==> src/rtl/rf_sched_pkg.sv <==
// Shared constants and types for the register-file writeback scheduler.
package rf_sched_pkg;

  localparam int unsigned REG_COUNT = 32;
  localparam int unsigned ZERO_REG  = 0;

  typedef enum logic [1:0] {
    SRC_NONE,
    SRC_ALU,
    SRC_LU
  } wb_src_e;

endpackage

==> src/rtl/rf_scoreboard.sv <==
// Busy-register scoreboard for outstanding long-latency ops: issue admission,
// retire clearing and decode hazard detection.
module rf_scoreboard
  import rf_sched_pkg::*;
#(
  parameter int unsigned ADDR_WIDTH      = 5,
  parameter int unsigned MAX_OUTSTANDING = 4
) (
  input  logic                  CLK,
  input  logic                  RESET_N,
  input  logic                  issue_valid_i,
  input  logic [ADDR_WIDTH-1:0] issue_rd_i,
  output logic                  issue_ready_o,
  input  logic                  retire_i,
  input  logic [ADDR_WIDTH-1:0] retire_rd_i,
  input  logic [ADDR_WIDTH-1:0] dec_rs1_i,
  input  logic [ADDR_WIDTH-1:0] dec_rs2_i,
  input  logic [ADDR_WIDTH-1:0] dec_rd_i,
  output logic                  hazard_o,
  output logic [REG_COUNT-1:0]  busy_o
);

  localparam int unsigned CNT_WIDTH = $clog2(MAX_OUTSTANDING + 1);

  logic [REG_COUNT-1:0] busy_q, busy_d;
  logic [CNT_WIDTH-1:0] count_q, count_d;
  logic                 issue_fire;

  // Admission uses the current busy state, so an rd retiring this cycle stays blocked.
  always_comb begin
    issue_ready_o = (count_q < CNT_WIDTH'(MAX_OUTSTANDING)) & ~busy_q[issue_rd_i];
    issue_fire    = issue_valid_i & issue_ready_o;
  end

  always_comb begin
    busy_d = busy_q;
    if (retire_i && (retire_rd_i != ADDR_WIDTH'(ZERO_REG))) begin
      busy_d[retire_rd_i] = 1'b0;
    end
    if (issue_fire && (issue_rd_i != ADDR_WIDTH'(ZERO_REG))) begin
      busy_d[issue_rd_i] = 1'b1;
    end
    busy_d[ZERO_REG] = 1'b0;

    count_d = count_q;
    unique case ({issue_fire, retire_i})
      2'b10:   count_d = count_q + CNT_WIDTH'(1);
      2'b01:   count_d = count_q - CNT_WIDTH'(1);
      default: count_d = count_q;
    endcase
  end

  always_ff @(posedge CLK) begin
    if (!RESET_N) begin
      busy_q  <= '0;
      count_q <= '0;
    end else begin
      busy_q  <= busy_d;
      count_q <= count_d;
    end
  end

  // Bit 0 is never set, so x0 sources never hazard.
  always_comb begin
    hazard_o = busy_q[dec_rs1_i] | busy_q[dec_rs2_i] | busy_q[dec_rd_i];
    busy_o   = busy_q;
  end

  a_retire_with_none_outstanding: assert property (
    @(posedge CLK) disable iff (!RESET_N) retire_i |-> (count_q != '0)
  );

endmodule

==> src/rtl/rf_wb_scheduler.sv <==
// Arbitrates the single register-file write port between ALU writeback and the
// long-latency unit, with starvation-triggered pipeline stall and registered outputs.
module rf_wb_scheduler
  import rf_sched_pkg::*;
#(
  parameter int unsigned ADDR_WIDTH      = 5,
  parameter int unsigned DATA_WIDTH      = 32,
  parameter int unsigned MAX_OUTSTANDING = 4,
  parameter int unsigned STARVE_LIMIT    = 3
) (
  input  logic                  CLK,
  input  logic                  RESET_N,
  input  logic                  ISSUE_VALID,
  input  logic [ADDR_WIDTH-1:0] ISSUE_RD,
  output logic                  ISSUE_READY,
  input  logic [ADDR_WIDTH-1:0] DEC_RS1,
  input  logic [ADDR_WIDTH-1:0] DEC_RS2,
  input  logic [ADDR_WIDTH-1:0] DEC_RD,
  output logic                  HAZARD,
  input  logic                  ALU_WEN,
  input  logic [ADDR_WIDTH-1:0] ALU_RD,
  input  logic [DATA_WIDTH-1:0] ALU_DATA,
  input  logic                  LU_VALID,
  input  logic [ADDR_WIDTH-1:0] LU_RD,
  input  logic [DATA_WIDTH-1:0] LU_DATA,
  output logic                  LU_READY,
  output logic                  PIPE_STALL,
  output logic                  RF_WEN,
  output logic [ADDR_WIDTH-1:0] RF_RD,
  output logic [DATA_WIDTH-1:0] RF_DATA,
  output logic [REG_COUNT-1:0]  BUSY_VEC
);

  localparam int unsigned STARVE_WIDTH = $clog2(STARVE_LIMIT + 1);

  logic [STARVE_WIDTH-1:0] starve_cnt_q, starve_cnt_d;
  logic                    starve;
  logic                    alu_grant;
  wb_src_e                 wb_src;

  logic                  rf_wen_q, rf_wen_d;
  logic [ADDR_WIDTH-1:0] rf_rd_q, rf_rd_d;
  logic [DATA_WIDTH-1:0] rf_data_q, rf_data_d;

  // ALU wins by default; once the LU has lost STARVE_LIMIT times the pipe is frozen for it.
  always_comb begin
    starve     = (starve_cnt_q >= STARVE_WIDTH'(STARVE_LIMIT));
    LU_READY   = LU_VALID & (~ALU_WEN | starve);
    PIPE_STALL = ALU_WEN & LU_VALID & starve;
    alu_grant  = ALU_WEN & ~PIPE_STALL;

    wb_src = SRC_NONE;
    if (LU_READY) begin
      wb_src = SRC_LU;
    end else if (alu_grant) begin
      wb_src = SRC_ALU;
    end

    starve_cnt_d = '0;
    if (LU_VALID && !LU_READY) begin
      starve_cnt_d = starve ? starve_cnt_q : starve_cnt_q + STARVE_WIDTH'(1);
    end
  end

  // x0 writes are consumed by the grant but never assert the register-file enable.
  always_comb begin
    rf_wen_d  = 1'b0;
    rf_rd_d   = rf_rd_q;
    rf_data_d = rf_data_q;
    case (wb_src)
      SRC_ALU: begin
        rf_wen_d  = (ALU_RD != ADDR_WIDTH'(ZERO_REG));
        rf_rd_d   = ALU_RD;
        rf_data_d = ALU_DATA;
      end
      SRC_LU: begin
        rf_wen_d  = (LU_RD != ADDR_WIDTH'(ZERO_REG));
        rf_rd_d   = LU_RD;
        rf_data_d = LU_DATA;
      end
      default: rf_wen_d = 1'b0;
    endcase
  end

  always_ff @(posedge CLK) begin
    if (!RESET_N) begin
      starve_cnt_q <= '0;
      rf_wen_q     <= 1'b0;
      rf_rd_q      <= '0;
      rf_data_q    <= '0;
    end else begin
      starve_cnt_q <= starve_cnt_d;
      rf_wen_q     <= rf_wen_d;
      rf_rd_q      <= rf_rd_d;
      rf_data_q    <= rf_data_d;
    end
  end

  always_comb begin
    RF_WEN  = rf_wen_q;
    RF_RD   = rf_rd_q;
    RF_DATA = rf_data_q;
  end

  rf_scoreboard #(
    .ADDR_WIDTH      (ADDR_WIDTH),
    .MAX_OUTSTANDING (MAX_OUTSTANDING)
  ) u_sb (
    .CLK           (CLK),
    .RESET_N       (RESET_N),
    .issue_valid_i (ISSUE_VALID),
    .issue_rd_i    (ISSUE_RD),
    .issue_ready_o (ISSUE_READY),
    .retire_i      (LU_READY),
    .retire_rd_i   (LU_RD),
    .dec_rs1_i     (DEC_RS1),
    .dec_rs2_i     (DEC_RS2),
    .dec_rd_i      (DEC_RD),
    .hazard_o      (HAZARD),
    .busy_o        (BUSY_VEC)
  );

  a_alu_write_to_busy_reg: assert property (
    @(posedge CLK) disable iff (!RESET_N)
    (alu_grant && (ALU_RD != ADDR_WIDTH'(ZERO_REG))) |-> !BUSY_VEC[ALU_RD]
  );

  a_lu_retire_not_busy: assert property (
    @(posedge CLK) disable iff (!RESET_N)
    (LU_READY && (LU_RD != ADDR_WIDTH'(ZERO_REG))) |-> BUSY_VEC[LU_RD]
  );

endmodule
==> config.mk <==
export PLATFORM = ihp-sg13g2
export DESIGN_NAME = rf_wb_scheduler
export DESIGN_NICKNAME = d
export VERILOG_FILES = /design/src/rtl/rf_sched_pkg.sv /design/src/rtl/rf_scoreboard.sv /design/src/rtl/rf_wb_scheduler.sv
export SDC_FILE = /design/constraint.sdc
export NUM_CORES = 1
export LEC_CHECK = 0
export ABC_CLOCK_PERIOD_IN_PS = 2100
export BUFFER_PORTS_ARGS = -buffer_cell sg13g2_buf_2
export CAP_MARGIN = 20
export CORE_ASPECT_RATIO = 0.7
export CORE_MARGIN = 18
export CORE_UTILIZATION = 40
export DETAILED_ROUTE_END_ITERATION = 10
export HOLD_SLACK_MARGIN = 0.05
export PLACE_DENSITY = 0.65
export SLEW_MARGIN = 5
export SYNTH_ARGS = -nofsm -noshare
export SYNTH_HDL_FRONTEND = slang
export SYNTH_SLANG_ARGS = --single-unit
export TNS_END_PERCENT = 1
==> constraint.sdc <==
create_clock -name CLK -period 2.1 [get_ports CLK]
set_input_delay 0.63 -clock CLK [delete_from_list [all_inputs] [get_ports CLK]]
set_output_delay 0.63 -clock CLK [all_outputs]
set_load 0.01 [all_outputs]
==> key figures, run 1 <==
Synth
  – Syn avg cell area: 18.3 um2
  – Register area share after synthesis: 40.9%
  – Synth cell count leaders: dfrbpq_1, mux2_1, a21oi_1, inv_1, a22oi_1
  – Ys Warns: 1
  – Largest cells by area after synthesis: dfrbpq_1, mux2_1, mux4_1
  – Post-synth top area cell: dfrbpq_1
  – Distinct cells, synth: 32
  – Dominant synthesized flop cell: dfrbpq_1
  – Number of synthesized register bits: 74
  – Most frequent cell after synthesis: dfrbpq_1
  – Mapped Cells: between 400 and 500
  – Top cell type's share of synthesized area: between 40% and 50%
  – Syn Std Cell Area: between 8000 and 9000 um2

Route
  – Vias post-DR: between 4,000 and 5,000
  – Metal4 wire length: 999 um
  – Metal3 WL: 10,000 um
  – ANT nets after route: 0
  – Drt first pass iters: 4
  – WL Metal2: about 13,000 um
  – Detailed Route Iter0 Violations: between 200 and 300
  – Post-DR vias/cell: 6.12
  – Final routed DRC violation total: 0
  – Wire per inst: 30.9 um
  – Routed WL: between 20,000 and 25,000 um

GRT
  – GRT overflow: 0
  – Largest net degree at the start of global routing: 17
  – Initial antenna violation count: 0
  – Total GRT Usage: 9.08%
  – Global-route wire length before repair: 35,400 um
  – Vias in the first global route: roughly 4,800

STA
  – Fin crit share: 102%
  – PnR worst setup slack: -38.6 ps
  – Final slew viol count: 0
  – Tmin final: ~2100 ps
  – Max-fanout violation count: 1
  – # setup viols final: 1
  – Slew headroom: 85.0%
  – RSZ-0062 raised after global routing: true
  – Hold Fails Final Rpt: 0
  – Slew of the pin with the lowest slew margin: 375 ps
  – Worst Skew: 6.62 ps
  – Highest Clock Rate: 0.468 GHz

Critical path
  – Kind of critical path: input pin to output port
  – Crit path max-delay family: multiplexers
  – CP max FO: 7
  – Type of origin of the critical path: input pin
  – Crit. End Element: output port
  – CP Data Arrival Time: 1510 ps
  – Critical Path RT: 1470 ps
  – CP Cell Sequence: buf_16, buf_16, mux2_1, nand2_2, o21ai_1, mux4_1, o21ai_1, nand3_1, buf_2
  – Worst path bufs/invs: 3
  – CP peak stage delay: 200 ps
  – Crit-path slowest cell: mux4_1

Floorplanning
  – Die width: ~210 um
  – # rows: 32
  – Tapcells inserted: 0
  – Die Y: 161 um
  – Initial Util: 41.3%
  – Ports: 173
  – Die ar.: 34,400 um2
  – Core ar.: 21,500 um2

Clock network
  – Clk Latency, worst-skew pair: 290 ps
  – Clock buffer depth: 2
  – CTS tree: done
  – Total CTS buffers: 17
  – Clock root cell: buf_8
  – H-Tree Depth: 4
  – Worst-path clk slew: 30 ps
  – CTS Sinks: 74

Final layout
  – Design Area, Final: 11,900 um2
  – Antenna Cells: 0
  – Area Overhead vs Synth: 34.2%
  – Nets@finish: 865
  – Share of cells above drive strength 1: roughly 28%

Placed design
  – DP Wirelength: between 15,000 and 20,000 um
  – Dpl cell area: 10,900 um2
  – Port Buffers: 171
  – GPL Wtd Cong: 0.473

Power
  – PwrDens: 348 nW/um2
  – Maximum vdd drop: 0.00817 V
  – P_leak: 0.683 uW
  – Power Total: 4150 uW

Status
  – Status: finished, violations left
  – Failing checks: max-fanout violations, negative setup slack

Worst hold path
  – Hold Path Class: flip-flop to flip-flop

Run
  – MaxCap Viol Count: 0
-- placed cells by master (no fill, tap or decap), drive strengths merged, types with 25 or more instances in the layout --
| cell type | synthesis | layout |
|---|---|---|
| dfrbpq | 74 | 74 |
| tiehi | 1 | 74 |
| nand4 | 25 | 25 |
| a22oi | 38 | 38 |
| o21ai | 34 | 34 |
| buf | 48 | 255 |
| inv | 45 | 51 |
| mux4 | 27 | 27 |
| a21oi | 43 | 43 |
| mux2 | 57 | 57 |
-- per-stage QoR --
stage / setup slack, ps / instances / setup TNS [ps] / hold slack (ps) / utilization (%)
finish: -38.6 / 770 / -38.6 / 280 / 55.4
floorplan: 10.4 / 557 / 0 / 255 / -
global placement: -45.7 / 744 / -69.1 / 266 / 50.7
detailed placement: -65.0 / 744 / -198 / 273 / 50.7
CTS: -4.73 / 770 / -4.73 / 281 / 55.3
global route: -89.0 / 770 / -145 / 293 / 55.4
-- logic make-up after synthesis --
family	after synthesis	share of synthesized area, %
DFF	74	40.9
buffers and inverters	93	10.3
xor gates and xnor gates	2	0.327
and+or+nand+nor	111	12.0
AOI/OAI and AO/OA	118	13.0
other	2	0.164
muxes	84	23.3
-- state kept, by name, summed over array words and instances, names as in the netlist --
signal,flops
RF_DATA,32
RF_RD,5
RF_WEN,1
starve_cnt_q,2
u_sb.busy_o,31
u_sb.count_q,3
-- per-layer routing --
metal	share of wire [%]	track usage, %	vias to the layer above
Metal1	-	-	2347
Metal2	53	23.3	2153
Metal3	42	13.7	201
Metal4	4.2	0.358	8
Metal5	0.18	0	-
-- path summary, 6_finish.rpt --
kind                   start              end  slack [ps]  cells after the start
max               DEC_RS2[0]           HAZARD         -40                      9
min          starve_cnt_q[0]  starve_cnt_q[0]         280                      1
max reg2reg   u_sb.busy_o[4]  u_sb.busy_o[15]         460                     10
min reg2reg  starve_cnt_q[0]  starve_cnt_q[0]         280                      1
-- final cells by class --
class	instances	area [um2]
Fill cell	1169	9570
Multi-Input combinational cell	315	4330
Sequential cell	74	3630
Timing Repair Buffer	238	2370
Clock buffer	17	749
Tie cell	75	544
Inverter	45	252
Clock inverter	6	32.7
-- power breakdown --
part	internal [uW]	total [uW]	switching, uW
combinational	273	496	224
sequential	1990	2020	30.6
clock	1150	1630	483
total	3410	4150	737
-- what timing repair did --
item                       CTS  global route
pin swaps                   10             5
setup buffers                3             0
hold endpoints to repair     0             0
setup endpoints to repair    2             2
hold buffers                 0             0
gates resized for setup     17             4
-- worst register-to-register path, delay by kind of cell (launching register included) --
family / cells / stage delay [ps]
AO/OA/AOI/OAI: 2 / 220
buffers and inverters: 3 / 370
flip-flops: 1 / 260
multiplexers: 1 / 170
AND/OR/NAND/NOR: 4 / 490
Power figures use the tool's default switching activity.
==> run 2, diff against run 1 <==
--- a/config.mk
+++ b/config.mk
@@ -9,7 +9,6 @@
 export BUFFER_PORTS_ARGS = -buffer_cell sg13g2_buf_2
 export CAP_MARGIN = 20
 export CORE_ASPECT_RATIO = 0.7
-export CORE_MARGIN = 18
 export CORE_UTILIZATION = 40
 export DETAILED_ROUTE_END_ITERATION = 10
 export HOLD_SLACK_MARGIN = 0.05
==> run 2 against run 1 <==
The run still ends with max-fanout violations, negative setup slack unresolved. Register-to-register slack lost 30 ps. Design area shrank 0.97%. Flip-flop and latch count is the same. Core utilization shrank 0.54 points. Largest cell class unchanged. Die area shrank 1.1%. Non-clock buffer count shrank 2. Critical endpoint unchanged. Global-route usage is essentially flat. Clock-buffer cell count is the same.
==> key figures, run 2 (synthesized netlist as in run 1, its figures left out) <==
Power
  – P_leak: 0.681 uW (-0.32%)
  – Maximum vdd drop: 0.00530 V (-35%)
  – PwrDens: 350 nW/um2 (+0.66%)

Critical path
  – Critical Path RT: 1470 ps (about the same)
  – Reg2reg setup slack: 430 ps (-30 ps)
  – CP Cell Sequence: buf_2, buf_1, mux4_1, nor2b_1, nor3_1, a21oi_1, nor2_1, a21oi_1, nand3_1, buf_2
  – Worst path bufs/invs: 3 (unchanged)
  – Type of origin of the critical path: input pin
  – Kind of critical path: input pin to output port
  – Crit-path slowest cell: mux4_1
  – Crit path max-delay family: buffers and inverters
  – CP peak stage delay: 150 ps (-50 ps)
  – CP max FO: 6 (-1)
  – Crit. End Element: output port
  – CP Data Arrival Time: 1510 ps (about the same)

STA
  – Final slew viol count: 0 (unchanged)
  – Setup tns final: -36.8 ps (+1.83 ps)
  – PnR worst setup slack: -35.9 ps (+2.72 ps)
  – Max-fanout violation count: 1 (unchanged)
  – # setup viols final: 2 (+1)
  – Worst Skew: 8.06 ps (+1.44 ps)
  – Hold Fails Final Rpt: 0 (unchanged)
  – Fin crit share: 102% (-0.13 points)
  – RSZ-0062 raised after global routing: true
  – Slew of the pin with the lowest slew margin: 391 ps (+16.4 ps)
  – Tmin final: 2140 ps (-2.72 ps)
  – Hold WS: 288 ps (+7.82 ps)
  – Highest Clock Rate: 0.468 GHz (+0.13%)
  – Slew headroom: 84.4% (-0.65 points)

Floorplanning
  – # rows: 32 (unchanged)
  – Tapcells inserted: 0 (unchanged)
  – Ports: 173 (unchanged)
  – Initial Util: 41.3% (unchanged)
  – Core ar.: 21,500 um2 (unchanged)
  – Die Y: 160 um (-0.62%)
  – Die ar.: 34,000 um2 (-1.1%)
  – Die width: 213 um (-0.47%)

Clock network
  – CTS tree: done
  – Worst-path clk slew: 30 ps (about the same)
  – H-Tree Depth: 4 (unchanged)
  – CTS Sinks: 74 (unchanged)
  – Clock buffer depth: 2 (unchanged)
  – Clock root cell: buf_8
  – Total CTS buffers: 17 (unchanged)
  – Clk Latency, worst-skew pair: 290 ps (about the same)

Route
  – Wire per inst: 30.6 um (-0.91%)
  – Vias post-DR: 4,680 (-0.62%)
  – Metal3 WL: 10,200 um (+1.4%)
  – Post-DR vias/cell: 6.09 (-0.36%)
  – Routed WL: 23,500 um (-1.2%)
  – Metal4 wire length: 731 um (-27%)
  – Drt first pass iters: 5 (+1)
  – Final routed DRC violation total: 0 (unchanged)
  – Detailed Route Iter0 Violations: 286 (+2.9%)
  – ANT nets after route: 0 (unchanged)
  – WL Metal2: 12,600 um (-1.2%)

Status
  – Failing checks: max-fanout violations, negative setup slack
  – Status: finished, violations left

Worst hold path
  – Hold Path Class: flip-flop to flip-flop

Placed design
  – Placed cells: 743 (-0.13%)
  – GPL Wtd Cong: 0.476 (+0.78%)
  – DP Wirelength: 18,700 um (-0.80%)
  – Dpl cell area: 10,900 um2 (-0.20%)
  – Port Buffers: 171 (unchanged)

GRT
  – Vias in the first global route: 4,771 (-0.44%)
  – Initial antenna violation count: 0 (unchanged)
  – Global-route wire length before repair: 35,000 um (-1.0%)
  – Total GRT Usage: 9.06% (-0.011 points)
  – Largest net degree at the start of global routing: 17 (unchanged)
  – GRT overflow: 0 (unchanged)

Final layout
  – Antenna Cells: 0 (unchanged)
  – Multi-input gate area: 4330 um2 (unchanged)
  – Area Overhead vs Synth: 32.9%
  – # fillers: 1,209 (+3.4%)
  – Nets@finish: 863 (-0.23%)
  – Most frequent cells in the layout: buf_2, dfrbpq_1, tiehi
  – Share of cells above drive strength 1: 27.5% (-0.97 points)
  – Max reg flops: 32 (unchanged)
  – Register area: 3630 um2 (unchanged)
  – Design Area, Final: 11,800 um2 (-0.97%)
  – Commonest non-fill, non-tap cell in the layout: buf_2
  – Final Non-Filler Cells: 768 (-0.26%)

Run
  – MaxCap Viol Count: 0 (unchanged)
run 2: metrics by stage:
step           total power (uW)  util [%]  setup slack [ps]
5_1_grt                    4260      54.9             -78.6
4_1_cts                    4150      54.8             -35.9
3_3_place_gp               2490      50.6             -60.9
3_5_place_dp               2500      50.6             -88.0
6_report                   4130      54.9             -35.9
2_1_floorplan              2350         -              10.4
run 2: worst paths after layout:
check	endpoint	cells past startpoint	from
min	starve_cnt_q[0]	1	starve_cnt_q[0]
min reg2reg	starve_cnt_q[0]	1	starve_cnt_q[0]
max reg2reg	u_sb.busy_o[6]	9	u_sb.busy_o[24]
max	HAZARD	10	DEC_RD[2]
run 2: cell type report:
class | count | share of cell area, %
timing repair buffer | 236 | 19.1
clock inverter | 6 | 0.277
clock buffer | 17 | 6.35
multi-input combinational | 315 | 36.8
tie | 75 | 4.62
sequential | 74 | 30.7
inverter | 45 | 2.14
run 2: power breakdown:
group          switching, uW  internal (uW)  total [uW]
clock network            483           1150        1630
logic                    219            263         482
registers               30.9           1990        2020
run 2: per-layer routing:
layer   global-route usage, %  part of all wire, %  vias up
Metal5                      0                 0.18        -
Metal4                  0.167                  3.1        4
Metal3                   14.2                   43      136
Metal2                   22.7                   53     2193
Metal1                      -                    -     2347
run 2: what timing repair did:
action | 4_1_cts | 5_1_grt
pin swaps | 3 | 2
resized for setup | 8 | 4
endpoints found under the setup margin | 2 | 2
setup buffers | 1 | 1
hold buffers | 0 | 0
gates cloned | 0 | 0
==> run 3, diff against run 2 <==
--- a/config.mk
+++ b/config.mk
@@ -5,14 +5,13 @@
 export SDC_FILE = /design/constraint.sdc
 export NUM_CORES = 1
 export LEC_CHECK = 0
-export ABC_CLOCK_PERIOD_IN_PS = 2100
+export ABC_CLOCK_PERIOD_IN_PS = 2400
 export BUFFER_PORTS_ARGS = -buffer_cell sg13g2_buf_2
 export CAP_MARGIN = 20
 export CORE_ASPECT_RATIO = 0.7
 export CORE_UTILIZATION = 40
 export DETAILED_ROUTE_END_ITERATION = 10
-export HOLD_SLACK_MARGIN = 0.05
-export PLACE_DENSITY = 0.65
+export PLACE_DENSITY = 0.63
 export SLEW_MARGIN = 5
 export SYNTH_ARGS = -nofsm -noshare
 export SYNTH_HDL_FRONTEND = slang
==> constraint.sdc (replaced) <==
create_clock -name CLK -period 2.4 [get_ports CLK]
set_input_delay 0.72 -clock CLK [delete_from_list [all_inputs] [get_ports CLK]]
set_output_delay 0.72 -clock CLK [all_outputs]
set_load 0.01 [all_outputs]
==> run 3 against run 2 <==
The flow finishes with violations (max-fanout violations). Register-to-register slack better by 330 ps. Critical path depth is 1 lower. Combinational power shrank 17%. Final cell count decreased by 2.5%. Clock power fell by 13%. Clock skew is essentially flat. Sequential share of layout area rose by 0.80 points. Wire length is 0.82% lower. Critical path type unchanged.
==> key figures, run 3 (synthesized netlist as in run 1, its figures left out) <==
Critical path
  – CP max FO: 5 (-1)
  – CP Data Arrival Time: 1650 ps (+140 ps)
  – Worst Setup SP: DEC_RS2[0]
  – Type of origin of the critical path: input pin
  – Crit-path slowest cell: mux4_1
  – Kind of critical path: input pin to output port
  – CP peak stage delay: 180 ps (+30 ps)
  – Top cell by count, worst path: o21ai_1
  – Reg-to-reg critical path startpoint: u_sb.busy_o[28]
  – CP Cell Sequence: buf_4, buf_8, mux2_1, nand2_1, o21ai_1, mux4_1, o21ai_1, nand3_1, buf_2
  – Critical Path RT: 1680 ps (+210 ps)
  – Crit. End Element: output port

Clock network
  – CTS Sinks: 74 (unchanged)
  – Clock root cell: buf_8
  – Post-CTS setup buffers: 0 (-1)
  – Total CTS buffers: 17 (unchanged)
  – Clk Latency, worst-skew pair: 290 ps (about the same)
  – Clock buffer depth: 2 (unchanged)
  – CTS tree: done
  – Worst-path clk slew: 30 ps (about the same)
  – H-Tree Depth: 4 (unchanged)

Floorplanning
  – # rows: 32 (unchanged)
  – Die ar.: 34,000 um2 (unchanged)
  – Die width: 213 um (unchanged)
  – Core ar.: 21,500 um2 (unchanged)
  – Ports: 173 (unchanged)
  – Initial Util: 41.3% (unchanged)
  – Tapcells inserted: 0 (unchanged)
  – Die Y: 160 um (unchanged)

Final layout
  – Most frequent cells in the layout: buf_2, dfrbpq_1, tiehi
  – Share of cells above drive strength 1: 26.8% (-0.64 points)
  – Max reg flops: 32 (unchanged)
  – Area Overhead vs Synth: 29.5%
  – Nets@finish: 844 (-2.2%)
  – Layout Utilization: 53.5% (-1.4 points)
  – Design Area, Final: 11,500 um2 (-2.5%)
  – Final Non-Filler Cells: 749 (-2.5%)
  – # fillers: 1,196 (-1.1%)
  – Antenna Cells: 0 (unchanged)
  – Commonest non-fill, non-tap cell in the layout: buf_2

Placed design
  – GPL Wtd Cong: 0.509 (+6.9%)
  – Dpl ws: 10.1 ps (+98.1 ps)
  – Placed cells: 726 (-2.3%)
  – Port Buffers: 171 (unchanged)
  – Dpl cell area: 10,700 um2 (-1.7%)
  – DP Wirelength: 18,700 um (+0.11%)

Status
  – Failing checks: max-fanout violations
  – Status: finished, violations left

Route
  – Vias post-DR: 4,675 (-0.11%)
  – Post-DR vias/cell: 6.24 (+2.4%)
  – Drt first pass iters: 4 (-1)
  – Final routed DRC violation total: 0 (unchanged)
  – ANT nets after route: 0 (unchanged)
  – Routed WL: 23,300 um (-0.82%)
  – Detailed Route Iter0 Violations: 234 (-18%)
  – Wire per inst: 31.2 um (+1.7%)

GRT
  – GRT overflow: 0 (unchanged)
  – Total GRT Usage: 8.95% (-0.12 points)
  – Initial antenna violation count: 0 (unchanged)
  – Vias in the first global route: 4,665 (-2.2%)
  – Largest net degree at the start of global routing: 17 (unchanged)
  – Global-route wire length before repair: 34,500 um (-1.4%)

Power
  – Maximum vdd drop: 0.00609 V (+15%)
  – P_leak: 0.699 uW (+2.6%)
  – PwrDens: 313 nW/um2 (-11%)

STA
  – Hold Fails Final Rpt: 0 (unchanged)
  – Final slew viol count: 0 (unchanged)
  – Highest Clock Rate: 0.422 GHz
  – RSZ-0062 raised after global routing: true
  – Setup tns final: 0 ps (+36.8 ps)
  – Slew of the pin with the lowest slew margin: 324 ps (-67.2 ps)
  – Max-fanout violation count: 1 (unchanged)
  – Fin crit share: 98.7%
  – # setup viols final: 0 (-2)
  – Slew headroom: 87.1% (+2.7 points)
  – Worst Skew: 7.78 ps (-0.276 ps)
  – Tmin final: 2370 ps
  – PnR worst setup slack: 30.7 ps (+66.5 ps)

Worst hold path
  – Hold Path Class: flip-flop to flip-flop
  – Hold path start: starve_cnt_q[0]

Run
  – MaxCap Viol Count: 0 (unchanged)
run 3: cell count changes in the layout (fill, tap and decap cells not counted):
cell,delta
buf_1,-12
buf_8,-4
buf_16,-2
buf_2,-1
nand2_1,+1
nand2_2,-1
nor2_1,+1
nor2_2,-1
nor4_1,+1
nor4_2,-1
run 3: path summary, 6_finish.rpt:
kind                                         to  slack (ps)  depth (start not counted)
worst min-delay path            starve_cnt_q[0]         280                          1
worst max-delay path                     HAZARD          30                          9
worst max register to register  u_sb.busy_o[19]         760                          9
worst min register to register  starve_cnt_q[0]         280                          1
run 3: per-stage QoR:
step	hold WS, ps	total power (uW)
after floorplan	255	2050
after global placement	266	2170
after detailed placement	271	2180
after CTS	280	3610
after global routing	295	3700
final	284	3590
run 3: area by class of cell:
class	instances	area, um2	share of cell area, %
tie cells	75	544	4.74
multi-input cells	315	4320	37.6
flip-flops and latches	74	3630	31.5
clock buffers	17	749	6.52
inverters	45	252	2.19
clock inverters	6	32.7	0.284
repair buffers	217	1970	17.2
run 3: power breakdown:
group,switching (uW),internal [uW]
sequential,27.3,1740
combinational,189,213
clock,421,1000
run 3: per-layer routing:
layer / vias to the layer above / wire [um] / global-route usage [%]
Metal5: - / 15 / 0
Metal4: 3 / 833 / 0.206
Metal3: 155 / 10400 / 14.4
Metal2: 2208 / 12100 / 22.0
Metal1: 2309 / - / -
run 3: critical path: cells and delay by family:
family | cells | cell delay [ps]
buffers and inverters | 3 | 300
multiplexers | 2 | 340
AND/OR/NAND/NOR | 2 | 140
AO/OA/AOI/OAI | 2 | 150
run 3: repair_timing:
item | CTS | global route
setup endpoints to repair | 0 | 2
resized for setup | 0 | 4
hold buffers | 0 | 0
endpoints found under the hold margin | 0 | 0
